<file path="src/rtl/spi_adc_scanner.sv">
`default_nettype none
// ---------------------------------------------------------------------------
// spi_adc_scanner : masked multi-channel SPI (mode 0) ADC scanner, result bank
// Revision: 1.0
// ---------------------------------------------------------------------------
module spi_adc_scanner #(
  parameter int DATA_W  = 10,
  parameter int NUM_CH  = 8,
  parameter int CH_W    = $clog2(NUM_CH),
  parameter int CLK_DIV = 4,
  parameter int CS_IDLE = 2
) (
  input  logic              CLK,
  input  logic              RST,
  input  logic              start,
  input  logic              cont,
  input  logic [NUM_CH-1:0] ch_mask,
  output logic              busy,
  output logic              done,
  input  logic [CH_W-1:0]   rd_ch,
  output logic [DATA_W-1:0] rd_data,
  output logic              rd_valid,
  output logic              SCLK,
  output logic              CS,
  output logic              MOSI,
  input  logic              MISO
);
  localparam int FRAME  = 3 + CH_W + DATA_W;
  localparam int HOLD_N = CS_IDLE * 2 * CLK_DIV;
  localparam int DIV_W  = $clog2(CLK_DIV + 1);
  localparam int BIT_W  = $clog2(FRAME + 1);
  localparam int HLD_W  = $clog2(HOLD_N + 1);
  localparam logic [DIV_W-1:0] DIV_LAST = DIV_W'(CLK_DIV - 1);
  localparam logic [HLD_W-1:0] HLD_LAST = HLD_W'(HOLD_N - 1);

  typedef enum logic [2:0] {S_IDLE, S_SETUP, S_XFER, S_HOLD, S_NEXT} state_t;

  state_t              state_q;
  logic                busy_q, done_q, cs_q, sclk_q, mosi_q;
  logic [NUM_CH-1:0]   mask_q;
  logic [CH_W-1:0]     ch_q;
  logic [DIV_W-1:0]    div_q;
  logic [BIT_W-1:0]    bit_q;
  logic [HLD_W-1:0]    hold_q;
  logic [DATA_W-1:0]   sh_q;
  logic [DATA_W-1:0]   bank_q [NUM_CH];
  logic [NUM_CH-1:0]   valid_q;

  logic                low_found_d, nxt_found_d, cmd_bit_d;
  logic [CH_W-1:0]     low_ch_d, nxt_ch_d, ch_shift_d;

  // Descending scan so the last hit is the lowest qualifying index.
  always_comb begin
    low_found_d = 1'b0;
    low_ch_d    = '0;
    nxt_found_d = 1'b0;
    nxt_ch_d    = '0;
    for (int i = NUM_CH - 1; i >= 0; i--) begin
      if (ch_mask[i]) begin
        low_found_d = 1'b1;
        low_ch_d    = CH_W'(i);
      end
      if (mask_q[i] && (i > int'(ch_q))) begin
        nxt_found_d = 1'b1;
        nxt_ch_d    = CH_W'(i);
      end
    end
  end

  // Command bit k (k = rises so far): 1 = SGL, 2..1+CH_W = channel MSB first.
  always_comb begin
    ch_shift_d = ch_q << (bit_q - BIT_W'(2));
    cmd_bit_d  = 1'b0;
    if (bit_q == BIT_W'(1)) begin
      cmd_bit_d = 1'b1;
    end else if ((bit_q >= BIT_W'(2)) && (bit_q < BIT_W'(2 + CH_W))) begin
      cmd_bit_d = ch_shift_d[CH_W-1];
    end
  end

  always_ff @(posedge CLK or posedge RST) begin
    if (RST) begin
      state_q <= S_IDLE;
      busy_q  <= 1'b0;
      done_q  <= 1'b0;
      cs_q    <= 1'b1;
      sclk_q  <= 1'b0;
      mosi_q  <= 1'b0;
      mask_q  <= '0;
      ch_q    <= '0;
      div_q   <= '0;
      bit_q   <= '0;
      hold_q  <= '0;
      sh_q    <= '0;
      valid_q <= '0;
      for (int i = 0; i < NUM_CH; i++) bank_q[i] <= '0;
    end else begin
      done_q <= 1'b0;
      case (state_q)
        S_IDLE: begin
          if (start && low_found_d) begin
            mask_q  <= ch_mask;
            ch_q    <= low_ch_d;
            busy_q  <= 1'b1;
            cs_q    <= 1'b0;
            mosi_q  <= 1'b1;
            div_q   <= '0;
            state_q <= S_SETUP;
          end
        end
        S_SETUP: begin
          if (div_q == DIV_LAST) begin
            div_q   <= '0;
            sclk_q  <= 1'b1;
            bit_q   <= BIT_W'(1);
            state_q <= S_XFER;
          end else begin
            div_q <= div_q + 1'b1;
          end
        end
        S_XFER: begin
          if (div_q == DIV_LAST) begin
            div_q <= '0;
            if (!sclk_q) begin
              sclk_q <= 1'b1;
              bit_q  <= bit_q + 1'b1;
              if (bit_q >= BIT_W'(3 + CH_W)) sh_q <= (sh_q << 1) | DATA_W'(MISO);
            end else begin
              sclk_q <= 1'b0;
              if (bit_q == BIT_W'(FRAME)) begin
                bank_q[ch_q]  <= sh_q;
                valid_q[ch_q] <= 1'b1;
                cs_q          <= 1'b1;
                mosi_q        <= 1'b0;
                hold_q        <= '0;
                state_q       <= S_HOLD;
              end else begin
                mosi_q <= cmd_bit_d;
              end
            end
          end else begin
            div_q <= div_q + 1'b1;
          end
        end
        S_HOLD: begin
          if (hold_q == HLD_LAST) state_q <= S_NEXT;
          else hold_q <= hold_q + 1'b1;
        end
        S_NEXT: begin
          if (nxt_found_d) begin
            ch_q    <= nxt_ch_d;
            cs_q    <= 1'b0;
            mosi_q  <= 1'b1;
            div_q   <= '0;
            state_q <= S_SETUP;
          end else begin
            done_q <= 1'b1;
            if (cont && low_found_d) begin
              mask_q  <= ch_mask;
              ch_q    <= low_ch_d;
              cs_q    <= 1'b0;
              mosi_q  <= 1'b1;
              div_q   <= '0;
              state_q <= S_SETUP;
            end else begin
              busy_q  <= 1'b0;
              state_q <= S_IDLE;
            end
          end
        end
        default: state_q <= S_IDLE;
      endcase
    end
  end

  assign busy     = busy_q;
  assign done     = done_q;
  assign CS       = cs_q;
  assign SCLK     = sclk_q;
  assign MOSI     = mosi_q;
  assign rd_data  = (int'(rd_ch) < NUM_CH) ? bank_q[rd_ch] : '0;
  assign rd_valid = (int'(rd_ch) < NUM_CH) ? valid_q[rd_ch] : 1'b0;

endmodule
`default_nettype wire

</file>
<file path="config.mk">
export PLATFORM = ihp-sg13g2
export DESIGN_NAME = spi_adc_scanner
export DESIGN_NICKNAME = d
export VERILOG_FILES = /design/src/rtl/spi_adc_scanner.sv
export SDC_FILE = /design/constraint.sdc
export NUM_CORES = 1
export LEC_CHECK = 0
export BUFFER_PORTS_ARGS = -buffer_cell sg13g2_buf_2
export CORE_MARGIN = 20
export CORE_UTILIZATION = 60
export CTS_CLUSTER_SIZE = 5
export DETAILED_ROUTE_END_ITERATION = 12
export PLACE_DENSITY = 0.93
export RECOVER_POWER = 100
export SYNTH_ARGS = -nofsm -noshare
export SYNTH_HDL_FRONTEND = slang
export SYNTH_SLANG_ARGS = --single-unit
</file>
<file path="constraint.sdc">
create_clock -name CLK -period 3.7 [get_ports CLK]
set_input_delay 0.74 -clock CLK [delete_from_list [all_inputs] [get_ports CLK]]
set_output_delay 0.74 -clock CLK [all_outputs]
set_load 0.005 [all_outputs]
</file>
==> results.yml, run 1 <==
run_status:
  status: "finished, violations left"
  violations: "max-fanout violations"
placement:
  io_buffers: 31
  gp_congestion: 0.512
  placed_area_mm2: 0.0118
  dp_hpwl_um: 13600
cts:
  insertion_delay_ps: 360
  cts_setup_buffers: 0
  root_buffer: "buf_8"
  cts_hold_buf: 0
  cts_max_level: 5
  cts_buffers: 49
  cts_tree: "built"
  clock_path_buffers: 3
  clkTransAtPathRegs_ps: 20
  numClockSinks: 129
  cts_resized: 0
critical_path:
  crit_path_start: "rd_ch[2]"
  worstSetupPathType: "input port to primary output"
  crit_path_top_delay_cell: "mux4_1"
  start_kind: "input port"
  crit_arrival_ps: 2010
  crit_buf_inv: 4
  path_delay_family: "buffers and inverters"
  end_kind: "primary output"
  cp_max_fo: 7
  reg2reg_from: "state_q[2]"
  crit_path_frequent_cell: "buf_1"
  critPathMaxStageDelay_ps: 290
  crit_chain: "buf_1 -> buf_1 -> buf_1 -> mux4_1 -> mux2_1 -> buf_2"
  cp.required_ps: 2960
drt:
  ant_nets: 0
  vias: 4268
  vias_per_cell: 7.17
  drc_errors: 0
  avgRoutedWirePerCell_um: 33.0
  drtIter0Drc: 232
  dr.pass1.iters: 4
  routed_wl_um: 19600
global_routing:
  metal3_usage_pct: 12.4
  grt_pass1_vias: 4348
  grt.metal4_usage_pct: 0.228
  gr-max-usage-layer: "Metal2"
  grt_max_degree: 17
  antenna_found_initial: 0
  metal2_usage_pct: 22.9
  grt_pass1_wl_um: 30700
  grt-ovfl-total: 0
  track_usage_pct: 8.57
die:
  num_io_pins: 32
  die_x_um: 179
  die_area_mm2: 0.0321
  coreArea_mm2: 0.0189
  initial_core_util_pct: 61.6
  rows: 36
  tapCellCount: 0
  die_h_um: 179
synth:
  synth_xor_area_share_pct: 0.499
  yosys_warnings: 1
  ys_seq_area_share_pct: 54.3
  synth_comb_area_leader: "multiplexers"
  synthMuxAreaShare_pct: 25.2
  postSynthAreaPerCell_um2: 23.2
  synth-compound-area-share_pct: 4.15
  yosysUniqueCellTypes: 36
  syn_area_mm2: 0.0116
  synthSimpleGateAreaFrac_pct: 10.4
  synth_fp_nets: 518
  ys_seq_elements: 129
  syn_inst: 502
timing:
  drv_fanout: 1
  finalCriticalPeriod_ps: 2750
  final-setup-viol-count: 0
  tns_ps: 0
  tightest_slew_ps: 657
  slew_headroom_pct: 73.8
  rsz0062_at_grt: "false"
  min_period_over_period_pct: 74.3
  hold_violations: 0
  slew_violations: 0
  fmax_mhz: 364
  skew_ps: 7.01
cells_and_area:
  diodes: 0
  postLayoutCoreUtil_pct: 69.7
  nets: 612
  finalInstanceArea_mm2: 0.0132
  fillers: 751
  drive_gt1_share_pct: 10.9
  final_common_cell: "dfrbpq_1"
  layout_common_cells: "129 x dfrbpq_1, 115 x mux2_1, 69 x buf_1"
  syn_to_final_growth_pct: 13.1
job:
  drv_cap: 0
pwr:
  vdd_drop_max_mv: 4.67
  pwr_density_cell_mw_per_mm2: 343
  leakagePower_nw: 469
min_path:
  hold_path.class: "flip-flop to flip-flop"
  hp-start: "valid_q[0]"
-- power breakdown --
| group | total (W) | internal, W | switching, W |
|---|---|---|---|
| clock | 0.00180 | 0.00128 | 0.000522 |
| combinational | 0.000564 | 0.000252 | 0.000312 |
| sequential | 0.00215 | 0.00207 | 0.0000822 |
-- cell families after synthesis --
group	count (synthesis)
multiplexers	137
XOR/XNOR	4
buffers and inverters	57
AND/OR/NAND/NOR	126
flip-flops	129
AO/OA/AOI/OAI	49
-- worst reg2reg max path, stage by stage, from the launching register on --
cell and delay, ps:
dfrbpq_1 230, nor2b_1 120, nor2b_1 320, nand4_1 400
nor3_1 630, buf_1 350, mux2_1 240
-- through the flow --
step / hold slack (ps) / total power (W) / cells / worst slack [ps]
final: 288 / 0.00451 / 595 / 952
after global routing: 289 / 0.00466 / 595 / 886
after global placement: 274 / 0.00269 / 545 / 1200
after CTS: 284 / 0.00453 / 595 / 1140
after detailed placement: 276 / 0.00273 / 545 / 1160
after floorplan: 263 / 0.00268 / 502 / 546
-- registers in the layout, indices dropped and copies added (netlist names) --
signal / cells
bit_q: 5
CS: 1
state_q: 3
sh_q: 10
done: 1
ch_q: 3
hold_q: 5
bank_q: 80
SCLK: 1
MOSI: 1
div_q: 3
mask_q: 7
busy: 1
valid_q: 8
-- cells in the mapped netlist --
library cell | n | area (um2)
dfrbpq_1 | 129 | 6320
mux2_1 | 115 | 2090
nand2_1 | 24 | 174
o21ai_1 | 24 | 218
buf_1 | 22 | 160
mux4_1 | 22 | 838
nor2_1 | 21 | 152
inv_1 | 16 | 87.1
a21oi_1 | 12 | 109
nand2b_1 | 11 | 99.8
buf_8 | 10 | 236
or2_1 | 9 | 81.6
and2_1 | 8 | 72.6
a22oi_1 | 7 | 75.9
nand3_1 | 7 | 63.5
nor2b_1 | 7 | 63.5
nor3_1 | 7 | 63.5
buf_4 | 6 | 87.1
nand3b_1 | 6 | 76.2
nand4_1 | 6 | 65.3
a21o_1 | 4 | 50.8
nor3_2 | 4 | 65.3
nor2_2 | 3 | 32.7
nor2b_2 | 3 | 38.1
nor4_2 | 3 | 65.3
a221oi_1 | 2 | 29.0
and4_1 | 2 | 29.0
buf_2 | 2 | 18.1
xnor2_1 | 2 | 29.0
xor2_1 | 2 | 29.0
and3_1 | 1 | 12.7
and4_2 | 1 | 16.3
buf_16 | 1 | 45.4
nand2_2 | 1 | 10.9
or3_1 | 1 | 12.7
or4_1 | 1 | 14.5
-- metal layers --
metal,vias to the layer above,wire (um)
Metal4,0,923
Metal2,2026,10600
Metal5,-,0
Metal1,2109,-
Metal3,133,8100
-- path summary, 6_finish.rpt --
| check | endpoint | slack, ps | depth (start not counted) |
|---|---|---|---|
| worst min register to register | valid_q[0] | 290 | 1 |
| max in group asynchronous | bank_q[43] | 2230 | 5 |
| worst min-delay path | valid_q[0] | 290 | 1 |
| worst max-delay path | rd_data[7] | 950 | 6 |
| min in group asynchronous | sh_q[0] | 690 | 2 |
| worst max register to register | bank_q[35] | 1290 | 6 |
-- cell type report --
cell class	instances	area [um2]	area share, %
Sequential cell	129	6320	48.1
Multi-Input combinational cell	316	4600	35.0
Clock buffer	49	1500	11.4
Timing Repair Buffer	84	637	4.84
Inverter	16	87.1	0.662
Clock inverter	1	5.44	0.0414
Power figures use the tool's default switching activity.
==> run 2, diff against run 1 <==
- clock period: 3.7 -> 2.6 ns (I/O delays scaled with it)
==> results.yml, run 2 (same netlist as run 1, synthesis figures left out) <==
timing:
  skew_ps: 6.83
  min_period_over_period_pct: 86.5
  tightest_slew_ps: 445
  rsz0062_at_grt: "false"
  fmax_mhz: 445
  drv_fanout: 1
  slew_violations: 0
  finalCriticalPeriod_ps: 2250
  final-setup-viol-count: 0
  tns_ps: 0
  slew_headroom_pct: 82.2
  hold_violations: 0
cts:
  cts_max_level: 5
  cts_setup_buffers: 0
  numClockSinks: 129
  root_buffer: "buf_8"
  clock_path_buffers: 3
  cts_hold_buf: 0
  cts_tree: "built"
  insertion_delay_ps: 360
  cts_resized: 0
  clkTransAtPathRegs_ps: 20
  cts_buffers: 49
cells_and_area:
  layout_common_cells: "129 x dfrbpq_1, 115 x mux2_1, 70 x buf_1"
  fillers: 737
  drive_gt1_share_pct: 12.4
  syn_to_final_growth_pct: 13.8
  nets: 616
  final_common_cell: "dfrbpq_1"
  top_regs: "bank_q x80, sh_q x10, valid_q x8"
  largest_register: "bank_q"
  finalInstanceArea_mm2: 0.0132
  largest_reg_flops: 80
  diodes: 0
placement:
  dp_hpwl_um: 13900
  io_buffers: 31
  gp_congestion: 0.507
  placed_area_mm2: 0.0118
global_routing:
  track_usage_pct: 9.33
  grt_pass1_wl_um: 33400
  grt_max_degree: 17
  grt-ovfl-total: 0
  grt_pass1_vias: 4640
  antenna_found_initial: 0
drt:
  avgRoutedWirePerCell_um: 36.1
  wl_metal4_um: 1260
  dr.pass1.iters: 5
  dr_wl_metal3_um: 8520
  routed_wl_um: 21600
  vias: 4522
  vias_per_cell: 7.55
  drc_errors: 0
  ant_nets: 0
  metal2_length_um: 11800
  drtIter0Drc: 358
die:
  coreArea_mm2: 0.0189
  die_x_um: 179
  die_h_um: 179
  rows: 36
  initial_core_util_pct: 61.6
  die_area_mm2: 0.0321
  tapCellCount: 0
  num_io_pins: 32
pwr:
  leakagePower_nw: 467
  vdd_drop_max_mv: 7.35
  pwr_density_cell_mw_per_mm2: 487
min_path:
  hp-start: "valid_q[0]"
  whs_endpoint: "valid_q[0]"
  hold_path.class: "flip-flop to flip-flop"
  hold_path_depth: 1
critical_path:
  reg2reg_from: "state_q[2]"
  end_kind: "primary output"
  start_kind: "input port"
  cp.required_ps: 2080
  reg2reg_depth: 6
  r2r-end: "bank_q[15]"
  rrSetupSlack_ps: 410
  worstSetupPathType: "input port to primary output"
  crit_arrival_ps: 1730
  cp_max_fo: 8
run_status:
  status: "finished, violations left"
  violations: "max-fanout violations"
job:
  drv_cap: 0
-- run 2: changes by cell type in the layout (fill, tap and decap cells not counted), sizes merged --
cell / previous run / this run
buf: 133 / 137
-- run 2: where the power goes --
part | switching (W) | internal (W)
combinational | 0.000461 | 0.000362
sequential | 0.000123 | 0.00294
clock | 0.000737 | 0.00182
-- run 2: per-stage QoR --
stage / util, % / setup slack [ps] / hold WS (ps) / power [W] / cells
floorplan: - / 701 / 263 / 0.00380 / 502
CTS: 70.4 / 578 / 281 / 0.00645 / 599
global placement: 62.4 / 657 / 276 / 0.00383 / 549
global route: 70.1 / 298 / 293 / 0.00663 / 599
finish: 70.1 / 351 / 281 / 0.00644 / 599
detailed placement: 62.4 / 615 / 277 / 0.00389 / 549
-- run 2: how the worst max path moves through the flow --
stage	slack (ps)	to	startpoint
2_1_floorplan	700	rd_data[2]	rd_ch[2]
3_3_place_gp	660	rd_data[0]	rd_ch[0]
3_5_place_dp	620	rd_data[1]	rd_ch[0]
4_1_cts	580	rd_data[1]	rd_ch[0]
5_1_grt	300	bank_q[18]	state_q[2]
6_report	350	rd_valid	rd_ch[2]
-- run 2: layer usage --
layer / share of wire [%] / global-route usage, %
Metal2: 55 / 25.2
Metal3: 39 / 13.1
Metal4: 5.8 / 0.527
Metal5: 0 / 0
-- run 2: worst max-delay path, stage by stage --
cell and delay [ps]:
buf_1 220, buf_1 380, buf_1 230, mux4_1 170, mux2_1 130, buf_1 80
-- run 2: cell type report --
type / count / area [um2] / area share [%]
clock buffer: 49 / 1500 / 11.4
clock inverter: 1 / 5.44 / 0.0411
inverter: 16 / 87.1 / 0.658
multi-input combinational: 316 / 4640 / 35.1
sequential: 129 / 6320 / 47.8
timing repair buffer: 88 / 671 / 5.07
==> run 3, diff against run 2 <==
- ABC_AREA: default -> 1
==> results.yml, run 3 <==
drt:
  ant_nets: 0
  avgRoutedWirePerCell_um: 24.8
  vias: 5661
  dr.pass1.iters: 4
  routed_wl_um: 21300
  vias_per_cell: 6.58
  drtIter0Drc: 430
  drc_errors: 0
timing:
  final-setup-viol-count: 0
  slew_violations: 0
  skew_ps: 8.48
  tns_ps: 0
  fmax_mhz: 463
  slew_headroom_pct: 75.3
  min_period_over_period_pct: 83.1
  drv_fanout: 1
  rsz0062_at_grt: "false"
  tightest_slew_ps: 620
  hold_violations: 0
  finalCriticalPeriod_ps: 2160
cells_and_area:
  postLayoutCoreUtil_pct: 69.5
  fillers: 817
  diodes: 0
  final_common_cell: "o21ai_1"
  top_regs: "bank_q x80, sh_q x10, valid_q x8"
  multiInputGateArea_mm2: 0.00423
  layout_common_cells: "178 x o21ai_1, 163 x nand2_1, 129 x dfrbpq_1"
  syn_to_final_growth_pct: 10.5
  drive_gt1_share_pct: 8.14
  largest_reg_flops: 80
  nets: 877
  largest_register: "bank_q"
  ff_latch_area_mm2: 0.00632
  final_cells: 860
cts:
  clkTransAtPathRegs_ps: 30
  cts_max_level: 5
  numClockSinks: 129
  root_buffer: "buf_4"
  cts_hold_buf: 0
  cts_setup_buffers: 0
  cts_resized: 0
  cts_tree: "built"
  insertion_delay_ps: 420
  cts_buffers: 49
  clock_path_buffers: 3
global_routing:
  grt_max_degree: 17
  antenna_found_initial: 0
  grt_pass1_vias: 5454
  grt_pass1_wl_um: 34600
  track_usage_pct: 9.22
  grt-ovfl-total: 0
die:
  die_h_um: 178
  die_area_mm2: 0.0318
  num_io_pins: 32
  die_x_um: 178
  initial_core_util_pct: 62.9
  rows: 35
  coreArea_mm2: 0.0182
  tapCellCount: 0
critical_path:
  worstSetupPathType: "input port to primary output"
  critPathMaxStageDelay_ps: 210
  cp_max_fo: 8
  end_kind: "primary output"
  crit_path_start: "rd_ch[2]"
  crit_arrival_ps: 1640
  crit_path_top_delay_cell: "buf_1"
  crit_path_frequent_cell: "buf_1"
  crit_chain: "buf_1 -> inv_1 -> buf_1 -> buf_1 -> a21oi_1 -> o21ai_1 -> o21ai_1 -> mux2_1 -> buf_1"
  start_kind: "input port"
  reg2reg_from: "state_q[2]"
  cp.required_ps: 2080
pwr:
  pwr_density_cell_mw_per_mm2: 410
  vdd_drop_max_mv: 4.57
  leakagePower_nw: 426
synth:
  postSynthAreaPerCell_um2: 15.4
  yosys-top-cells-count: "178 x o21ai_1, 159 x nand2_1, 129 x dfrbpq_1"
  yosysUniqueCellTypes: 27
  syn_inst: 742
  yosysMostFrequentCell: "o21ai_1"
  synth_ff_type: "dfrbpq_1"
  yosys_warnings: 1
  yosys-top-cells-area: "dfrbpq_1 55%, o21ai_1 14%, nand2_1 10%"
  syn_area_mm2: 0.0115
  ys_seq_area_share_pct: 55.2
  synth_largest_area_cell: "dfrbpq_1"
  yosys.area.top_type_share_pct: 55.2
  ys_seq_elements: 129
  synth_fp_nets: 758
placement:
  placed_cells_incl_taps: 810
  io_buffers: 31
  gp_congestion: 0.488
  dp_hpwl_um: 15800
run_status:
  violations: "max-fanout violations"
  status: "finished, violations left"
min_path:
  hold_path.class: "input port to flip-flop"
  hp-start: "MISO"
job:
  drv_cap: 0
run 3: per-layer routing:
metal   routed length (um)  part of all wire, %  vias up  track usage [%]
Metal2               11100                   52     2608             24.6
Metal4                1280                  6.0        0            0.100
Metal3                8910                   42      271             13.5
Metal5                   0                    0        -                0
Metal1                   -                    -     2782                -
run 3: kinds of logic after synthesis:
kind of cell,Yosys count,synth area share [%]
muxes,10,1.58
AOI/OAI and AO/OA,219,17.4
buffers and inverters,119,7.57
and+or+nand+nor,264,18.1
xor gates and xnor gates,1,0.127
DFF,129,55.2
run 3: final timing paths:
check | cells past startpoint | end | slack [ps]
worst max-delay path | 9 | rd_data[6] | 440
max in group asynchronous | 5 | valid_q[7] | 1400
worst min-delay path | 3 | sh_q[0] | 270
worst max register to register | 9 | bank_q[10] | 520
worst min register to register | 1 | div_q[2] | 280
min in group asynchronous | 2 | bank_q[9] | 440
run 3: critical path: cells and delay by family:
family | cells | cell delay, ps
buffers and inverters | 5 | 750
AOI/OAI and AO/OA | 3 | 240
muxes | 1 | 130
run 3: metrics by stage:
step	total power, W	hold WS [ps]	setup WS [ps]	cell area, um2
6_report	0.00519	272	440	12700
5_1_grt	0.00540	256	317	12700
4_1_cts	0.00522	259	524	12700
3_5_place_dp	0.00375	275	558	11900
3_3_place_gp	0.00370	268	610	11900
2_1_floorplan	0.00359	257	743	11500
run 3: cell type report:
class                      count  area share (%)
clock inverter                 1          0.0430
sequential                   129            49.9
inverter                      79            3.43
timing repair buffer         108            6.42
clock buffer                  49            6.76
multi-input combinational    494            33.4
run 3: report_power, final:
group,switching [W],total [W],internal (W)
Sequential,0.0000887,0.00299,0.00291
Combinational,0.000464,0.000709,0.000245
Clock,0.000574,0.00149,0.000913
